The PDK used here is ASAP7 with modified .lib files: the timing, capacitance and power values were changed, while the .lef, .gds and wire RC files are unchanged. All results below are for the modified .lib, and differ from what the original PDK gives.

File: src/rtl/adc_frame_align_ctrl.sv
// -----------------------------------------------------------------------------
// adc_frame_align_ctrl
//
// Purpose:
//   Sequences frame-word alignment of a deserialized LVDS ADC stream before
//   the channel-swap / sign-extend stage. The block watches the deserialized
//   frame-clock word and issues single-cycle BitSlip pulses to the
//   deserializers until the expected frame pattern is seen MatchCount times
//   in a row. It then asserts Aligned, which gates downstream sample capture.
//   While locked it keeps watching the frame word and declares loss of lock
//   after LossCount consecutive mismatches.
//
// Optional feature (compile-time macro ADC_ALIGN_AUTO_RELOCK_EN):
//   defined   : loss of lock goes straight back to SETTLE with all counters
//               cleared, so realignment starts without an AlignStart.
//   undefined : loss of lock returns to IDLE and waits for AlignStart.
//   LockLost pulses in both builds.
//
// Parameters:
//   AdcBits      ADC resolution; only FrmWord[AdcBits-1:0] is compared.
//   FrmPattern   expected frame word (low AdcBits bits used).
//   SettleCycles cycles waited after a start or a slip before comparing (>=1).
//   MatchCount   consecutive matches required to lock (>=1).
//   MaxSlips     slip attempts allowed before declaring failure (<=31).
//   LossCount    consecutive mismatches in LOCKED that declare loss (>=1).
//
// Ports:
//   FrmClk      in   frame clock, all logic on the rising edge
//   Rst         in   asynchronous active-high reset
//   AlignStart  in   single-cycle request to (re)start alignment
//   FrmWord     in   16-bit deserialized frame-clock word, valid every cycle
//   BitSlip     out  single-cycle slip pulse to all deserializers
//   Aligned     out  high while LOCKED
//   AlignFail   out  high while FAIL
//   LockLost    out  single-cycle pulse on loss of lock
//   SlipCnt     out  slips issued in the current attempt (saturating)
//   StateDbg    out  current FSM state encoding, for debug/observation
//
// Handshake: AlignStart is a level sampled on every rising edge; there is no
// ready/acknowledge. A high sample is a request. It is honoured on the same
// edge in every state except SLIP, where the slip pulse finishes first and the
// restart happens on the following edge.
//
// All outputs are registered: each output flop is loaded from the next-state
// decode so that it lines up with the state register.
// -----------------------------------------------------------------------------
module adc_frame_align_ctrl #(
    parameter int          AdcBits      = 14,
    parameter logic [15:0] FrmPattern   = 16'h3F80,
    parameter int          SettleCycles = 8,
    parameter int          MatchCount   = 4,
    parameter int          MaxSlips     = 14,
    parameter int          LossCount    = 3
) (
    input  logic        FrmClk,
    input  logic        Rst,
    input  logic        AlignStart,
    input  logic [15:0] FrmWord,
    output logic        BitSlip,
    output logic        Aligned,
    output logic        AlignFail,
    output logic        LockLost,
    output logic [4:0]  SlipCnt,
    output logic [2:0]  StateDbg
);

    typedef enum logic [2:0] {
        ST_IDLE   = 3'd0,
        ST_SETTLE = 3'd1,
        ST_CHECK  = 3'd2,
        ST_SLIP   = 3'd3,
        ST_LOCKED = 3'd4,
        ST_FAIL   = 3'd5
    } state_t;

    // Only the low AdcBits bits of the frame word take part in the compare.
    // The mask is applied to the XOR so the unused upper bits never matter.
    localparam logic [15:0] FRM_MASK    = 16'((32'd1 << AdcBits) - 32'd1);

    // Terminal counts. The counters run from 0, so "reached N" is "== N-1"
    // at the edge where the N-th event is seen.
    localparam logic [7:0]  SETTLE_LAST = 8'(SettleCycles - 1);
    localparam logic [7:0]  MATCH_LAST  = 8'(MatchCount - 1);
    localparam logic [7:0]  LOSS_LAST   = 8'(LossCount - 1);
    localparam logic [4:0]  MAX_SLIPS   = 5'(MaxSlips);

    // State and counters.
    state_t      state_q,      state_d;
    logic [7:0]  settle_cnt_q, settle_cnt_d;
    logic [7:0]  match_cnt_q,  match_cnt_d;
    logic [7:0]  loss_cnt_q,   loss_cnt_d;
    logic [4:0]  slip_cnt_q,   slip_cnt_d;

    // Registered outputs.
    logic        bit_slip_q,   bit_slip_d;
    logic        aligned_q,    aligned_d;
    logic        align_fail_q, align_fail_d;
    logic        lock_lost_q,  lock_lost_d;

    logic        frm_match;

    always_comb begin
        frm_match = (((FrmWord ^ FrmPattern) & FRM_MASK) == 16'd0);
    end

    // -------------------------------------------------------------------------
    // Next-state and counter logic
    // -------------------------------------------------------------------------
    always_comb begin
        state_d      = state_q;
        settle_cnt_d = settle_cnt_q;
        match_cnt_d  = match_cnt_q;
        loss_cnt_d   = loss_cnt_q;
        slip_cnt_d   = slip_cnt_q;
        lock_lost_d  = 1'b0;

        if (AlignStart && (state_q != ST_SLIP)) begin
            // Restart from anywhere except SLIP: the slip pulse is never cut
            // short by a restart request (only reset can truncate it).
            state_d      = ST_SETTLE;
            settle_cnt_d = 8'd0;
            match_cnt_d  = 8'd0;
            loss_cnt_d   = 8'd0;
            slip_cnt_d   = 5'd0;
        end else begin
            unique case (state_q)
                ST_IDLE: begin
                    state_d = ST_IDLE;
                end

                ST_SETTLE: begin
                    // Frame words are ignored while the deserializers settle.
                    if (settle_cnt_q == SETTLE_LAST) begin
                        state_d     = ST_CHECK;
                        match_cnt_d = 8'd0;
                    end else begin
                        settle_cnt_d = settle_cnt_q + 8'd1;
                    end
                end

                ST_CHECK: begin
                    if (frm_match) begin
                        if (match_cnt_q == MATCH_LAST) begin
                            state_d     = ST_LOCKED;
                            match_cnt_d = 8'd0;
                            loss_cnt_d  = 8'd0;
                        end else begin
                            match_cnt_d = match_cnt_q + 8'd1;
                        end
                    end else begin
                        // Any mismatch restarts the match run. The slip budget
                        // is checked here, before another slip is spent.
                        match_cnt_d = 8'd0;
                        if (slip_cnt_q == MAX_SLIPS) begin
                            state_d = ST_FAIL;
                        end else begin
                            state_d = ST_SLIP;
                        end
                    end
                end

                ST_SLIP: begin
                    // Exactly one cycle here, so BitSlip can never be high on
                    // two consecutive cycles.
                    state_d      = ST_SETTLE;
                    settle_cnt_d = 8'd0;
                    match_cnt_d  = 8'd0;
                    if (AlignStart) begin
                        // Restart requested during the pulse: begin a fresh
                        // attempt instead of counting this slip.
                        loss_cnt_d = 8'd0;
                        slip_cnt_d = 5'd0;
                    end else if (slip_cnt_q < MAX_SLIPS) begin
                        slip_cnt_d = slip_cnt_q + 5'd1;
                    end
                end

                ST_LOCKED: begin
                    if (frm_match) begin
                        loss_cnt_d = 8'd0;
                    end else if (loss_cnt_q == LOSS_LAST) begin
                        lock_lost_d = 1'b1;
                        loss_cnt_d  = 8'd0;
`ifdef ADC_ALIGN_AUTO_RELOCK_EN
                        state_d      = ST_SETTLE;
                        settle_cnt_d = 8'd0;
                        match_cnt_d  = 8'd0;
                        slip_cnt_d   = 5'd0;
`else
                        // SlipCnt keeps the value of the last attempt for
                        // debug until the next AlignStart.
                        state_d = ST_IDLE;
`endif
                    end else begin
                        loss_cnt_d = loss_cnt_q + 8'd1;
                    end
                end

                ST_FAIL: begin
                    // Held until AlignStart (handled above) or reset.
                    state_d = ST_FAIL;
                end

                default: begin
                    state_d      = ST_IDLE;
                    settle_cnt_d = 8'd0;
                    match_cnt_d  = 8'd0;
                    loss_cnt_d   = 8'd0;
                    slip_cnt_d   = 5'd0;
                end
            endcase
        end
    end

    // Output decode from the next state so the output flops change on the
    // same edge as the state register.
    always_comb begin
        bit_slip_d   = (state_d == ST_SLIP);
        aligned_d    = (state_d == ST_LOCKED);
        align_fail_d = (state_d == ST_FAIL);
    end

    // -------------------------------------------------------------------------
    // State register
    // -------------------------------------------------------------------------
    always_ff @(posedge FrmClk or posedge Rst) begin
        if (Rst) begin
            state_q <= ST_IDLE;
        end else begin
            state_q <= state_d;
        end
    end

    // -------------------------------------------------------------------------
    // Counters and output registers
    // -------------------------------------------------------------------------
    always_ff @(posedge FrmClk or posedge Rst) begin
        if (Rst) begin
            settle_cnt_q <= 8'd0;
            match_cnt_q  <= 8'd0;
            loss_cnt_q   <= 8'd0;
            slip_cnt_q   <= 5'd0;
            bit_slip_q   <= 1'b0;
            aligned_q    <= 1'b0;
            align_fail_q <= 1'b0;
            lock_lost_q  <= 1'b0;
        end else begin
            settle_cnt_q <= settle_cnt_d;
            match_cnt_q  <= match_cnt_d;
            loss_cnt_q   <= loss_cnt_d;
            slip_cnt_q   <= slip_cnt_d;
            bit_slip_q   <= bit_slip_d;
            aligned_q    <= aligned_d;
            align_fail_q <= align_fail_d;
            lock_lost_q  <= lock_lost_d;
        end
    end

    always_comb begin
        BitSlip   = bit_slip_q;
        Aligned   = aligned_q;
        AlignFail = align_fail_q;
        LockLost  = lock_lost_q;
        SlipCnt   = slip_cnt_q;
        StateDbg  = state_q;
    end

endmodule

File: config.mk
export PLATFORM = asap7
export DESIGN_NAME = adc_frame_align_ctrl
export DESIGN_NICKNAME = d
export VERILOG_FILES = /design/src/rtl/adc_frame_align_ctrl.sv
export SDC_FILE = /design/constraint.sdc
export NUM_CORES = 1
export LEC_CHECK = 0
export ABC_AREA = 1
export BUFFER_PORTS_ARGS = -buffer_cell BUFx2_ASAP7_75t_R
export CAP_MARGIN = 5
export CORE_UTILIZATION = 50
export CORNER = TC
export CTS_BUF_LIST = BUFx8_ASAP7_75t_R
export CTS_CLUSTER_SIZE = 8
export DETAILED_ROUTE_END_ITERATION = 12
export HOLD_SLACK_MARGIN = 8.0
export PLACE_DENSITY_LB_ADDON = 0.2
export SYNTH_ARGS = -nofsm -noshare
export SYNTH_HDL_FRONTEND = slang
export SYNTH_SLANG_ARGS = --single-unit
export TC_NLDM_LIB_FILES = /design/modified/asap7sc7p5t_AO_RVT_TT_nldm_211120.lib /design/modified/asap7sc7p5t_INVBUF_RVT_TT_nldm_220122.lib /design/modified/asap7sc7p5t_OA_RVT_TT_nldm_211120.lib /design/modified/asap7sc7p5t_SIMPLE_RVT_TT_nldm_211120.lib /design/modified/asap7sc7p5t_SEQ_RVT_TT_nldm_220123.lib
File: constraint.sdc
# times in ps, capacitances in fF
create_clock -name FrmClk -period 380 [get_ports FrmClk]
set_clock_uncertainty 5 [all_clocks]
set_input_delay 57 -clock FrmClk [delete_from_list [all_inputs] [get_ports FrmClk]]
set_output_delay 57 -clock FrmClk [all_outputs]
set_load 1 [all_outputs]
File: asap7_excerpts/config.mk
# From asap7/config.mk (excerpt)
# A value set with ?= is a default, which the design's own settings replace.
export DONT_USE_CELLS          = *x1p*_ASAP7* *xp*_ASAP7*
export DONT_USE_CELLS          += SDF* ICG*
export IO_PLACER_H             ?= M4
export IO_PLACER_V             ?= M5
export MIN_ROUTING_LAYER       ?= M2
export MIN_CLK_ROUTING_LAYER   ?= M4
export MAX_ROUTING_LAYER       ?= M7
File: asap7_excerpts/tech.lef
# From asap7/lef/asap7_tech_1x_201209.lef (excerpt)
LAYER M1
  TYPE ROUTING ;
  DIRECTION VERTICAL ;
  PITCH 0.036 ;
  WIDTH 0.018 ;
END M1
LAYER M2
  TYPE ROUTING ;
  DIRECTION HORIZONTAL ;
  WIDTH 0.018 ;
  PITCH 0.045 0.036 ;
END M2
LAYER M3
  TYPE ROUTING ;
  DIRECTION VERTICAL ;
  PITCH 0.036 ;
  WIDTH 0.018 ;
END M3
LAYER M4
  TYPE ROUTING ;
  DIRECTION HORIZONTAL ;
  PITCH 0.048 ;
  WIDTH 0.024 ;
END M4
LAYER M5
  TYPE ROUTING ;
  DIRECTION VERTICAL ;
  PITCH 0.048 ;
  WIDTH 0.024 ;
END M5
LAYER M6
  TYPE ROUTING ;
  DIRECTION HORIZONTAL ;
  PITCH 0.064 ;
  WIDTH 0.032 ;
END M6
LAYER M7
  TYPE ROUTING ;
  DIRECTION VERTICAL ;
  PITCH 0.064 ;
  WIDTH 0.032 ;
  TYPE ROUTING ;
  DIRECTION VERTICAL ;
END M7
# From asap7/lef/asap7sc7p5t_28_R_1x_220121a.lef (excerpt)
SITE asap7sc7p5t
  CLASS CORE ;
  SIZE 0.054 BY 0.270 ;
END asap7sc7p5t
File: asap7_excerpts/setRC.tcl
# From asap7/setRC.tcl (excerpt)
# kohm/um and fF/um, for estimates until the routed wires are extracted.
set_layer_rc -layer M2 -resistance 4.62311E-02 -capacitance 1.84542E-01
set_layer_rc -layer M3 -resistance 3.63251E-02 -capacitance 1.53955E-01
set_layer_rc -layer M4 -resistance 2.03083E-02 -capacitance 1.89434E-01
set_layer_rc -layer M5 -resistance 1.93005E-02 -capacitance 1.71593E-01
set_layer_rc -layer M6 -resistance 1.18619E-02 -capacitance 1.76146E-01
set_layer_rc -layer M7 -resistance 1.25311E-02 -capacitance 1.47030E-01
set_wire_rc -signal -resistance 3.23151E-02 -capacitance 1.73323E-01
set_wire_rc -clock -resistance 5.13971E-02 -capacitance 1.44549E-01
File: asap7_excerpts/modified/cells.lib
/* modified .lib: these are not the original PDK's values */
/* Excerpt of the modified library that the flow read. Cells: for some kinds of gate, the type with
   the most total area after synthesis. It also covers part of the worst setup path after synthesis.
   Some of that path's arcs have their delay table, with only the index points near the path's slews
   and loads. Where several tables fit an arc's edges, the slowest sets its delay; tables that set
   no delay on this path are left out. Further tables are examples, with their first few index
   points only. Units and nominal conditions, the same in each file, are given once. Everything else
   is left out. */
/* /design/modified/asap7sc7p5t_AO_RVT_TT_nldm_211120.lib (modified) */
library (asap7sc7p5t_AO_RVT_TT_nldm_211120) {
  delay_model : table_lookup;
  capacitive_load_unit (1,ff);
  leakage_power_unit : "1pW";
  time_unit : "1ps";
  voltage_unit : "1V";
  nom_voltage : 0.7;
  lu_table_template (delay_template_7x7_x1) {
    variable_1 : input_net_transition;
    variable_2 : total_output_net_capacitance;
  }
  cell (AO21x1_ASAP7_75t_R) {
    area : 0.08748;
    leakage_power () {
      value : 111.626;
    }
    pin (Y) {
      direction : output;
      function : "(A1 * A2) + (B)";
    }
    pin (A1) {
      direction : input;
      capacitance : 0.739513;
    }
    pin (A2) {
      direction : input;
      capacitance : 0.758127;
    }
    pin (B) {
      direction : input;
      capacitance : 0.75908;
    }
  }
  cell (AOI22x1_ASAP7_75t_R) {
    area : 0.1458;
    pin (Y) {
      direction : output;
      function : "(!A1 * !B1) + (!A1 * !B2) + (!A2 * !B1) + (!A2 * !B2)";
      timing () {
        related_pin : "B1";
        timing_sense : negative_unate;
        timing_type : combinational;
        when : "(!A1 * !A2 * B2)";
        cell_fall (delay_template_7x7_x1) {
          index_1 ("20, 40");
          index_2 ("2.88, 5.76");
          values ( \
            "14.9293, 21.3089", \
            "18.2757, 25.1331" \
          );
        }
      }
    }
    pin (A1) {
      direction : input;
      capacitance : 1.42476;
    }
    pin (A2) {
      direction : input;
      capacitance : 1.60328;
    }
    pin (B1) {
      direction : input;
      capacitance : 1.30002;
    }
    pin (B2) {
      direction : input;
      capacitance : 1.4914;
    }
  }
}
/* /design/modified/asap7sc7p5t_INVBUF_RVT_TT_nldm_220122.lib (modified) */
library (asap7sc7p5t_INVBUF_RVT_TT_nldm_211120) {
  lu_table_template (delay_template_7x7_x1) {
    variable_1 : input_net_transition;
    variable_2 : total_output_net_capacitance;
  }
  cell (BUFx6f_ASAP7_75t_R) {
    area : 0.1458;
    leakage_power () {
      value : 499.312;
    }
    pin (Y) {
      direction : output;
      function : "A";
      timing () {
        related_pin : "A";
        timing_sense : positive_unate;
        timing_type : combinational;
        cell_rise (delay_template_7x7_x1) {
          index_1 ("5, 10, 20");
          index_2 ("2.88, 5.76");
          values ( \
            "14.6889, 17.1104", \
            "16.4199, 18.8364", \
            "19.7255, 22.1322" \
          );
        }
      }
    }
    pin (A) {
      direction : input;
      capacitance : 1.51562;
    }
  }
  cell (INVx1_ASAP7_75t_R) {
    area : 0.04374;
    leakage_power () {
      value : 83.3888;
    }
    pin (Y) {
      direction : output;
      function : "!A";
    }
    pin (A) {
      direction : input;
      capacitance : 0.77491;
    }
  }
  cell (INVx2_ASAP7_75t_R) {
    area : 0.05832;
    pin (Y) {
      direction : output;
      function : "!A";
      timing () {
        related_pin : "A";
        timing_sense : negative_unate;
        timing_type : combinational;
        cell_rise (delay_template_7x7_x1) {
          index_1 ("5, 10, 20");
          index_2 ("2.88, 5.76");
          values ( \
            "12.5216, 20.2223", \
            "14.8792, 22.5313", \
            "19.7095, 27.6381" \
          );
        }
      }
    }
    pin (A) {
      direction : input;
      capacitance : 1.49101;
    }
  }
  cell (INVx3_ASAP7_75t_R) {
    area : 0.0729;
    pin (Y) {
      direction : output;
      function : "!A";
      timing () {
        related_pin : "A";
        timing_sense : negative_unate;
        timing_type : combinational;
        cell_rise (delay_template_7x7_x1) {
          index_1 ("10, 20, 40");
          index_2 ("2.88, 5.76, 11.52");
          values ( \
            "12.6254, 17.728, 27.8852", \
            "16.7756, 22.7309, 32.8313", \
            "22.7197, 30.8619, 42.9606" \
          );
        }
      }
    }
    pin (A) {
      direction : input;
      capacitance : 2.20858;
    }
  }
}
/* /design/modified/asap7sc7p5t_OA_RVT_TT_nldm_211120.lib (modified) */
library (asap7sc7p5t_OA_RVT_TT_nldm_211120) {
  lu_table_template (delay_template_7x7_x1) {
    variable_1 : input_net_transition;
    variable_2 : total_output_net_capacitance;
  }
  cell (OAI21x1_ASAP7_75t_R) {
    area : 0.11664;
    leakage_power () {
      value : 173.705;
    }
    pin (Y) {
      direction : output;
      function : "(!A1 * !A2) + (!B)";
      timing () {
        related_pin : "A1";
        timing_sense : negative_unate;
        timing_type : combinational;
        cell_rise (delay_template_7x7_x1) {
          index_1 ("5, 10");
          index_2 ("0.72, 1.44");
          values ( \
            "13.741, 17.5313", \
            "15.7586, 19.5869" \
          );
        }
      }
    }
    pin (A1) {
      direction : input;
      capacitance : 1.1124;
    }
    pin (A2) {
      direction : input;
      capacitance : 0.952497;
    }
    pin (B) {
      direction : input;
      capacitance : 1.25069;
    }
  }
}
/* /design/modified/asap7sc7p5t_SIMPLE_RVT_TT_nldm_211120.lib (modified) */
library (asap7sc7p5t_SIMPLE_RVT_TT_nldm_211120) {
  lu_table_template (delay_template_7x7_x1) {
    variable_1 : input_net_transition;
    variable_2 : total_output_net_capacitance;
  }
  power_lut_template (power_template_7x7_x1) {
    variable_1 : input_transition_time;
    variable_2 : total_output_net_capacitance;
  }
  cell (AND3x1_ASAP7_75t_R) {
    area : 0.08748;
    leakage_power () {
      value : 174.315;
    }
    pin (Y) {
      direction : output;
      function : "(A * B * C)";
    }
    pin (A) {
      direction : input;
      capacitance : 0.566165;
    }
    pin (B) {
      direction : input;
      capacitance : 0.530894;
    }
    pin (C) {
      direction : input;
      capacitance : 0.530198;
    }
  }
  cell (AND3x2_ASAP7_75t_R) {
    area : 0.10206;
    pin (Y) {
      direction : output;
      function : "(A * B * C)";
      timing () {
        related_pin : "A";
        timing_sense : positive_unate;
        timing_type : combinational;
        cell_rise (delay_template_7x7_x1) {
          index_1 ("20, 40, 80");
          index_2 ("1.44, 2.88, 5.76");
          values ( \
            "24.8567, 28.2246, 33.8347", \
            "29.4137, 32.7874, 38.4071", \
            "36.1506, 39.6252, 45.3463" \
          );
        }
      }
    }
    pin (A) {
      direction : input;
      capacitance : 0.56684;
    }
    pin (B) {
      direction : input;
      capacitance : 0.528773;
    }
    pin (C) {
      direction : input;
      capacitance : 0.560749;
    }
  }
  cell (NAND2x1_ASAP7_75t_R) {
    area : 0.08748;
    leakage_power () {
      value : 94.8849;
    }
    pin (Y) {
      direction : output;
      function : "(!A) + (!B)";
      timing () {
        related_pin : "B";
        timing_sense : negative_unate;
        timing_type : combinational;
        cell_fall (delay_template_7x7_x1) {
          index_1 ("10, 20");
          index_2 ("0.72, 1.44, 2.88, 5.76");
          values ( \
            "5.86349, 7.39764, 10.3784, 16.3436", \
            "7.35538, 9.43834, 12.7769, 18.7096" \
          );
        }
      }
      internal_power () {
        related_pin : "B";
        rise_power (power_template_7x7_x1) {
          index_1 ("5, 10");
          index_2 ("0.72, 1.44");
          values ( \
            "0.174506, 0.181447", \
            "0.16764, 0.173079" \
          );
        }
      }
    }
    pin (A) {
      direction : input;
      capacitance : 1.16842;
    }
    pin (B) {
      direction : input;
      capacitance : 1.16859;
    }
  }
  cell (NOR2x1_ASAP7_75t_R) {
    area : 0.08748;
    leakage_power () {
      value : 100.117;
    }
    pin (Y) {
      direction : output;
      function : "(!A * !B)";
      timing () {
        related_pin : "A";
        timing_sense : negative_unate;
        timing_type : combinational;
        cell_rise (delay_template_7x7_x1) {
          index_1 ("5, 10");
          index_2 ("0.72, 1.44");
          values ( \
            "11.8701, 15.4584", \
            "13.7931, 17.4097" \
          );
        }
      }
    }
    pin (A) {
      direction : input;
      capacitance : 1.23167;
    }
    pin (B) {
      direction : input;
      capacitance : 1.25113;
    }
  }
  cell (OR2x2_ASAP7_75t_R) {
    area : 0.08748;
    leakage_power () {
      value : 172.714;
    }
    pin (Y) {
      direction : output;
      function : "(A) + (B)";
      timing () {
        related_pin : "A";
        timing_sense : positive_unate;
        timing_type : combinational;
        cell_rise (delay_template_7x7_x1) {
          index_1 ("5, 10, 20");
          index_2 ("1.44, 2.88");
          values ( \
            "20.746, 24.5289", \
            "22.7241, 26.5249", \
            "26.4999, 30.2516" \
          );
        }
      }
    }
    pin (A) {
      direction : input;
      capacitance : 0.562456;
    }
    pin (B) {
      direction : input;
      capacitance : 0.578048;
    }
  }
  cell (TIEHIx1_ASAP7_75t_R) {
    area : 0.04374;
    leakage_power () {
      value : 0.920675;
    }
    pin (H) {
      direction : output;
      function : "1";
    }
  }
  cell (XOR2x2_ASAP7_75t_R) {
    area : 0.16038;
    leakage_power () {
      value : 370.907;
    }
    pin (Y) {
      direction : output;
      function : "(A * !B) + (!A * B)";
      timing () {
        related_pin : "A";
        timing_sense : positive_unate;
        timing_type : combinational;
        when : "!B";
        cell_rise (delay_template_7x7_x1) {
          index_1 ("5, 10, 20");
          index_2 ("1.44, 2.88");
          values ( \
            "25.0851, 29.3394", \
            "26.3987, 30.6501", \
            "28.8345, 33.0661" \
          );
        }
      }
      internal_power () {
        related_pin : "B";
        when : "!A";
        rise_power (power_template_7x7_x1) {
          index_1 ("5, 10");
          index_2 ("1.44, 2.88");
          values ( \
            "0.314914, 0.324762", \
            "0.310457, 0.320849" \
          );
        }
      }
    }
    pin (A) {
      direction : input;
      capacitance : 1.32601;
    }
    pin (B) {
      direction : input;
      capacitance : 1.39972;
    }
  }
}
/* /design/modified/asap7sc7p5t_SEQ_RVT_TT_nldm_220123.lib (modified) */
library (asap7sc7p5t_SEQ_RVT_TT_nldm_220123) {
  lu_table_template (delay_template_7x7) {
    variable_1 : input_net_transition;
    variable_2 : total_output_net_capacitance;
  }
  power_lut_template (passive_power_template_7x1) {
    variable_1 : input_transition_time;
  }
  cell (DFFASRHQNx1_ASAP7_75t_R) {
    area : 0.37908;
    leakage_power () {
      value : 354.923;
    }
    pin (QN) {
      direction : output;
      function : "IQN";
      timing () {
        related_pin : "CLK";
        timing_sense : non_unate;
        timing_type : rising_edge;
        cell_fall (delay_template_7x7) {
          index_1 ("5, 10");
          index_2 ("5.76, 11.52, 23.04");
          values ( \
            "67.7421, 85.8984, 118.471", \
            "69.1946, 87.355, 119.924" \
          );
        }
      }
    }
    pin (CLK) {
      direction : input;
      capacitance : 0.481415;
      internal_power () {
        when : "(!D * !RESETN * !SETN * !QN)";
        rise_power (passive_power_template_7x1) {
          index_1 ("5, 10, 20");
          values ( \
            "0.272354, 0.26939, 0.264413" \
          );
        }
      }
    }
    pin (D) {
      direction : input;
      capacitance : 0.584146;
    }
    pin (RESETN) {
      direction : input;
      capacitance : 0.769382;
    }
    pin (SETN) {
      direction : input;
      capacitance : 1.12263;
    }
    ff (IQN,IQNN) {
      clear : "!SETN";
      clocked_on : "CLK";
      next_state : "!D";
      preset : "!RESETN";
    }
  }
}
Results with the modified .lib:
* Word-level counts from Yosys, hierarchy flattened
Index checks and enable logic that the tools add are counted.
** Word-level totals
- Register bits :: 36
- Input bits :: 19
- Output and inout bits :: 12
- Logic and storage cells :: 80
** Cells by class
- Add/subtract/negate cells :: 4
- $lt $le $gt $ge :: 1
- Eq/ne operators :: 23
- Muxes and demuxes :: 31
- Bitwise operators :: 1
- Reduce and logical (&&, ||, !) cells :: 11
** Operator list (count)
- $mux 8 :: 12
- $pmux 8 s4 :: 1
- $add 8x1->8 const B :: 3
- $pmux 8 s3 :: 1
- $mux 3 :: 7
- $eq 8x2->1 const B :: 2
- $logic_not 16->1 :: 1
- $pmux 8 s2 :: 1
- $mux 5 :: 3
- $ne 3x3->1 const B :: 5
- $pmux 3 s5 :: 1
- $eq 3x3->1 const B :: 4
- $pmux 5 s2 :: 1
- $eq 3x2->1 const B :: 3
- $eq 8x3->1 const B :: 1
- $ne 2x1->1 const B :: 4
- $not 7->7 :: 1
- $reduce_and 2->1 :: 3
- $reduce_or 3->1 :: 2
- $add 5x1->5 const B :: 1
- $eq 5x4->1 const B :: 1
- $lt 5x4->1 const B :: 1
- $reduce_or 5->1 :: 1
- $mux 1 :: 4
- other kinds (7) :: 7

* Logic depth before layout (Yosys ltp)
- Depth after elaboration :: 6
- Gate-level depth with buffers :: 8
- Mapped depth without buffers :: 8

* Worst setup path before layout
Ideal clock, no wire load.
- Path type :: register to register
- From :: register state_q[1] (netlist: StateDbg[1])
- To :: register slip_cnt_q[3] (netlist: SlipCnt[3])
- Library setup time :: 15.6 ps
- Arrival time :: 216.6 ps
- Setup slack :: 142.8 ps
- Cell stages (with the launch flop) :: 8
- Path buffers :: 0
- Period minus slack after synthesis :: 237.2 ps
- Path through :: DFFASRHQNx1 -> INVx4 -> AND3x2 -> NAND2x1 -> INVx2 -> AOI22x1 -> INVx3 -> AO21x2
** Between the ends
- Word-level cells in the longest chain between the ends :: 4
- Elaborated cells between the ends (all ways) :: 14
- Those cells by class :: 8 x eq/ne; 2 x mux; 4 x reduce/logical
** Ends and longest elaborated chain
- start: declaration :: line 88 : state_t state_q, state_d;
- start signal: assignment :: line 230 : state_q <= state_d;
- $eq 3x3->1, or another cell as far along :: line 126 : unique case (state_q)
- $reduce_or 5->1 (no source line) or $logic_and 1x1->1 (tied branches)
- $pmux 5 s2, or another cell as far along :: line 126
- $mux 5 or $reduce_and 2->1 (tied branches)
- end signal: assignment :: line 251 : slip_cnt_q <= slip_cnt_d;
- end: declaration :: line 92 : logic [4:0] slip_cnt_q, slip_cnt_d;
Parallel ways exist; a longest one is shown, timed or not.
A chain may end at the register's enable or synchronous reset.

* Worst setup path after layout
- From :: register state_q[1] (netlist: StateDbg[1])
- To :: register slip_cnt_q[2] (netlist: SlipCnt[2])
The elaborated chain is that of the path after synthesis.

* Cells and area after synthesis, for the excerpt's cell types
** Cells by type
- DFFASRHQNx1 :: count 36, area 13.647 sq um
- NAND2x1 :: count 41, area 3.587 sq um
- XOR2x2 :: count 17, area 2.726 sq um
- AND3x1 :: count 27, area 2.362 sq um
- AO21x1 :: count 18, area 1.575 sq um
- INVx1 :: count 35, area 1.531 sq um
- NOR2x1 :: count 15, area 1.312 sq um
- INVx2 :: count 7, area 0.408 sq um
- AOI22x1 :: count 2, area 0.292 sq um
- INVx3 :: count 4, area 0.292 sq um
- OAI21x1 :: count 2, area 0.233 sq um
- AND3x2 :: count 2, area 0.204 sq um
- OR2x2 :: count 2, area 0.175 sq um
- BUFx6f :: count 1, area 0.146 sq um
- TIEHIx1 :: count 1, area 0.044 sq um
- other types (16) :: count 71, area 7.873 sq um
- total :: count 281, area 36.406 sq um

* Slew, load and delay along the worst setup path after synthesis
Ideal clock, no wire load.
** Start of the path
- Path type :: register to register
- Clock arrival at the launching flip-flop :: 0.0 ps
** Arc by arc
- DFFASRHQNx1 :: pins CLK -> QN, edge in and out rise -> fall, input slew 0.0 ps, fanout 6, load 7.31 fF, cell delay 71.2 ps
- INVx4 :: pins A -> Y, edge in and out fall -> rise, input slew 55.4 ps, fanout 5, load 4.04 fF, cell delay 25.8 ps
- AND3x2 :: pins A -> Y, edge in and out rise -> rise, input slew 29.6 ps, fanout 2, load 2.42 fF, cell delay 29.3 ps
- NAND2x1 :: pins B -> Y, edge in and out rise -> fall, input slew 15.7 ps, fanout 2, load 1.99 fF, cell delay 9.8 ps
- INVx2 :: pins A -> Y, edge in and out fall -> rise, input slew 14.3 ps, fanout 5, load 3.42 fF, cell delay 18.4 ps
- AOI22x1 :: pins B1 -> Y, edge in and out rise -> fall, input slew 24.0 ps, fanout 6, load 5.72 fF, cell delay 22.0 ps
- INVx3 :: pins A -> Y, edge in and out fall -> rise, input slew 34.7 ps, fanout 4, load 3.04 fF, cell delay 21.6 ps
- AO21x2 :: pins A2 -> Y, edge in and out rise -> rise, input slew 24.2 ps, fanout 1, load 0.58 fF, cell delay 18.6 ps
** At the end point
- Arrival time :: 216.6 ps
- Required time :: 359.4 ps
- Setup slack :: 142.8 ps

Results with the modified .lib:
==> flow_summary.rst <==
.. list-table::
   :header-rows: 1

   * - Metric
     - Value
   * - Worst hold path class
     - flop to flop
   * - Reg2reg path depth
     - 7
   * - Post-synthesis sequential element count
     - 36
   * - Final count of pins violating max slew
     - 0
   * - Synth Warn #
     - 1
   * - Adder and majority gate portion of the synthesized area
     - 0%
   * - Vias per inst
     - 5.98
   * - Worst setup SP type
     - flop
   * - Fmax
     - 3800 MHz
   * - Fin util
     - 60.0%
   * - Hold-fix buffer count after cts
     - 0
   * - Largest buffer count on any clock path
     - 2
   * - Post-detailed-routing wire length
     - 592 um
   * - Share of flip-flops with an asynchronous set or reset after synthesis
     - 100%
   * - DR DRC count
     - 0
   * - Proportion of layout cells with a drive suffix above 1
     - 31.5%
   * - Total power
     - 0.000205 W
   * - Wire length per cell
     - 1.44 um
   * - Worst VDD drop
     - 0.00202 V
   * - Clock transition at the registers of the reported paths
     - 15 ps
   * - DIE AREA
     - 111 um^2
   * - Type of the worst setup path
     - flop to flop
   * - Post-layout net count
     - 368
   * - Worst slew margin relative to its limit
     - 31.4%
   * - Final weighted congestion in routability-driven placement
     - 0.536
   * - Final clock period utilization by the worst path
     - 69.2%
   * - Cell Pwr Density
     - 4810 nW/um^2
   * - Leak pwr
     - 46.0 nW
   * - Via count of the first global-routing pass
     - 2411
   * - Minimum clock period after layout
     - 263 ps
   * - Number of setup violations in the final report
     - 0
   * - Placed inst area
     - 41.6 um^2
   * - Synthesized-area fraction occupied by ao, oa, aoi and oai cells
     - 13.2%
   * - Xor-xnor portion of the synthesized cell area
     - 7.49%
   * - Worst path arrival time
     - 292 ps
   * - Dominant combinational cell family by area after synthesis
     - simple AND/OR/NAND/NOR gates
   * - DRC marker count from the first detailed-route iteration
     - 53
   * - Antenna Violating Nets Remaining
     - 0
   * - Root Buffer Master
     - BUFx8_ASAP7_75t_R
   * - Highest fanout seen on the critical path
     - 6
   * - Standard-cell row count
     - 31
   * - Global-route congestion overflow total
     - 0
   * - Source-to-sink clock delay at the later pin of the worst-skew pair
     - 48 ps
   * - Crit path capture type
     - flop
   * - Port Buffers
     - 28
   * - Initial core utilization
     - 51.3%
   * - Final design area excluding fillers
     - 42.5 um^2
   * - Clock tree from TritonCTS
     - done
   * - Number of distinct library cells after synthesis
     - 31
   * - RSZ-0062 raised after global routing
     - false
   * - Top Ports
     - 31
   * - Core region area
     - 71.0 um^2
   * - Area fraction in and, or, nand and nor cells after synthesis
     - 34.7%
   * - Signed area change from the synthesized netlist to the final layout
     - 16.9%
   * - Sinks on the clock net
     - 36
   * - Total number of vias
     - 2459
   * - Prevailing post-synth register cell
     - DFFASRHQNx1_ASAP7_75t_R
   * - Total clock buffers created by CTS
     - 5
   * - Endpoints failing hold
     - 0
   * - H-tree levels
     - 2
   * - Startpoint of the lowest-slack register-to-register path
     - StateDbg[1]$_DFF_PP0_
   * - Setup slack on the worst flop-to-flop path
     - 117 ps
   * - Status
     - completed
   * - Global Route Usage Sum
     - 6.94%
   * - Endpoint required time on the critical path
     - 409 ps
   * - Critical path destination
     - SlipCnt[2]$_DFFE_PP0P_
   * - Synth Instances
     - 281
   * - Post-CTS resize count
     - 0
   * - Slew at the pin closest to its max-slew limit
     - 219 ps
   * - Netlist Area Pre-Place
     - 36.4 um^2
   * - Destination of the worst register-to-register timing path
     - SlipCnt[2]$_DFFE_PP0P_
   * - Largest net degree at the start of global routing
     - 37
   * - Dpl hpwl
     - 461 um
   * - Die X
     - 10.5 um
   * - First-pass DRT Iterations
     - 4
   * - Number of diodes added for antenna fixing
     - 0
   * - Vert. Die Dim
     - 10.5 um
   * - Count of buffers added by post-CTS timing repair for setup
     - 0
   * - Crit path launch
     - StateDbg[1]$_DFF_PP0_
   * - Worst Hold Launch
     - match_cnt_q[1]$_DFFE_PP0P_
   * - Global-route wire length before repair
     - 1.02 mm
   * - Max-Cap Viols
     - 0
   * - Setup TNS
     - 0 ps
   * - Post-Synthesis Mean Instance Area
     - 0.130 um^2
   * - Sequential share of the synthesized area
     - 37.5%
-- worst max-delay path, cell delays in order, from the launching register on --
cell and delay (ps):
DFFASRHQNx1_ASAP7_75t_R 79, INVx4_ASAP7_75t_R 29, AND3x2_ASAP7_75t_R 31, NAND2x1_ASAP7_75t_R 10, INVx2_ASAP7_75t_R 22, AOI22x1_ASAP7_75t_R 25, INVx3_ASAP7_75t_R 24, AO21x2_ASAP7_75t_R 20
-- cells in the mapped netlist (4+ instances only) --
cell type	number	area (um^2)
NAND2x1_ASAP7_75t_R	41	3.59
DFFASRHQNx1_ASAP7_75t_R	36	13.6
INVx1_ASAP7_75t_R	35	1.53
AND3x1_ASAP7_75t_R	27	2.36
AND2x2_ASAP7_75t_R	26	2.27
AO21x1_ASAP7_75t_R	18	1.57
XOR2x2_ASAP7_75t_R	17	2.73
NOR2x1_ASAP7_75t_R	15	1.31
AO21x2_ASAP7_75t_R	9	0.919
AND4x1_ASAP7_75t_R	7	0.714
AOI21x1_ASAP7_75t_R	7	0.816
INVx2_ASAP7_75t_R	7	0.408
NAND3x1_ASAP7_75t_R	7	1.12
INVx3_ASAP7_75t_R	4	0.292
-- area by class of cell --
type                            count  area, um^2
Clock buffer                        5       0.875
Fill cell                         397        28.4
Inverter                           47        2.33
Sequential cell                    36        13.6
Multi-Input combinational cell    195        20.2
Clock inverter                      2       0.102
Tie cell                           36        1.57
Timing Repair Buffer               28        2.04
Tap cell                           62        1.81
-- layer usage --
| layer | up-vias | routed length, um | GRT usage (%) |
|---|---|---|---|
| M6 | 0 | 0 | 0 |
| M7 | - | 0 | 0 |
| M5 | 0 | 24 | 2.07 |
| M2 | 1330 | 229 | 14.9 |
| M1 | 1002 | - | - |
| M4 | 31 | 27 | 1.51 |
| M3 | 96 | 310 | 15.1 |
-- registers in the layout, summed over array words and instances (netlist names) --
name and cells:
match_cnt_q 8, StateDbg 3, loss_cnt_q 8, AlignFail 1, settle_cnt_q 8, SlipCnt 5, BitSlip 1, LockLost 1
Aligned 1
-- worst min path at each step --
stage | endpoint | slack [ps] | cells past startpoint
after global routing | match_cnt_q[1]$_DFFE_PP0P_ | 52 | 1
final | match_cnt_q[1]$_DFFE_PP0P_ | 49 | 1
after CTS | match_cnt_q[1]$_DFFE_PP0P_ | 50 | 1
after global placement | match_cnt_q[1]$_DFFE_PP0P_ | 49 | 1
after detailed placement | match_cnt_q[1]$_DFFE_PP0P_ | 50 | 1
after floorplan | match_cnt_q[1]$_DFFE_PP0P_ | 47 | 1
-- report_power, final --
| group | leakage [nW] | switching (W) | internal, W | total, W |
|---|---|---|---|---|
| Clock | 1.58 | 0.0000402 | 0.0000717 | 0.000112 |
| Sequential | 6.34 | 0.00000155 | 0.0000655 | 0.0000670 |
| Combinational | 38.1 | 0.0000158 | 0.0000101 | 0.0000259 |
-- cell usage in the layout, fill, tap and decap left out, types with 4 or more instances in the layout --
cell type                instances
AND2x2_ASAP7_75t_R              26
AND3x1_ASAP7_75t_R              27
AND4x1_ASAP7_75t_R               7
AO21x1_ASAP7_75t_R              18
AO21x2_ASAP7_75t_R               9
AOI21x1_ASAP7_75t_R              7
BUFx2_ASAP7_75t_R               28
BUFx8_ASAP7_75t_R                5
DFFASRHQNx1_ASAP7_75t_R         36
INVx1_ASAP7_75t_R               35
INVx2_ASAP7_75t_R                9
INVx3_ASAP7_75t_R                4
NAND2x1_ASAP7_75t_R             41
NAND3x1_ASAP7_75t_R              7
NOR2x1_ASAP7_75t_R              15
TIEHIx1_ASAP7_75t_R             36
XOR2x2_ASAP7_75t_R              17
-- per-stage QoR --
step	setup slack, ps	instances	hold slack, ps
4_1_cts	117	411	50.0
6_report	117	411	49.3
3_5_place_dp	118	404	50.3
2_1_floorplan	143	316	47.2
5_1_grt	109	411	51.9
3_3_place_gp	122	404	48.6
-- cells by family after synthesis --
family / count (synthesis)
AO/OA/AOI/OAI: 45
XOR/XNOR: 17
buffers and inverters: 49
flip-flops: 36
other: 1
AND/OR/NAND/NOR: 133
Note: power is estimated with default switching activity, not from simulation.
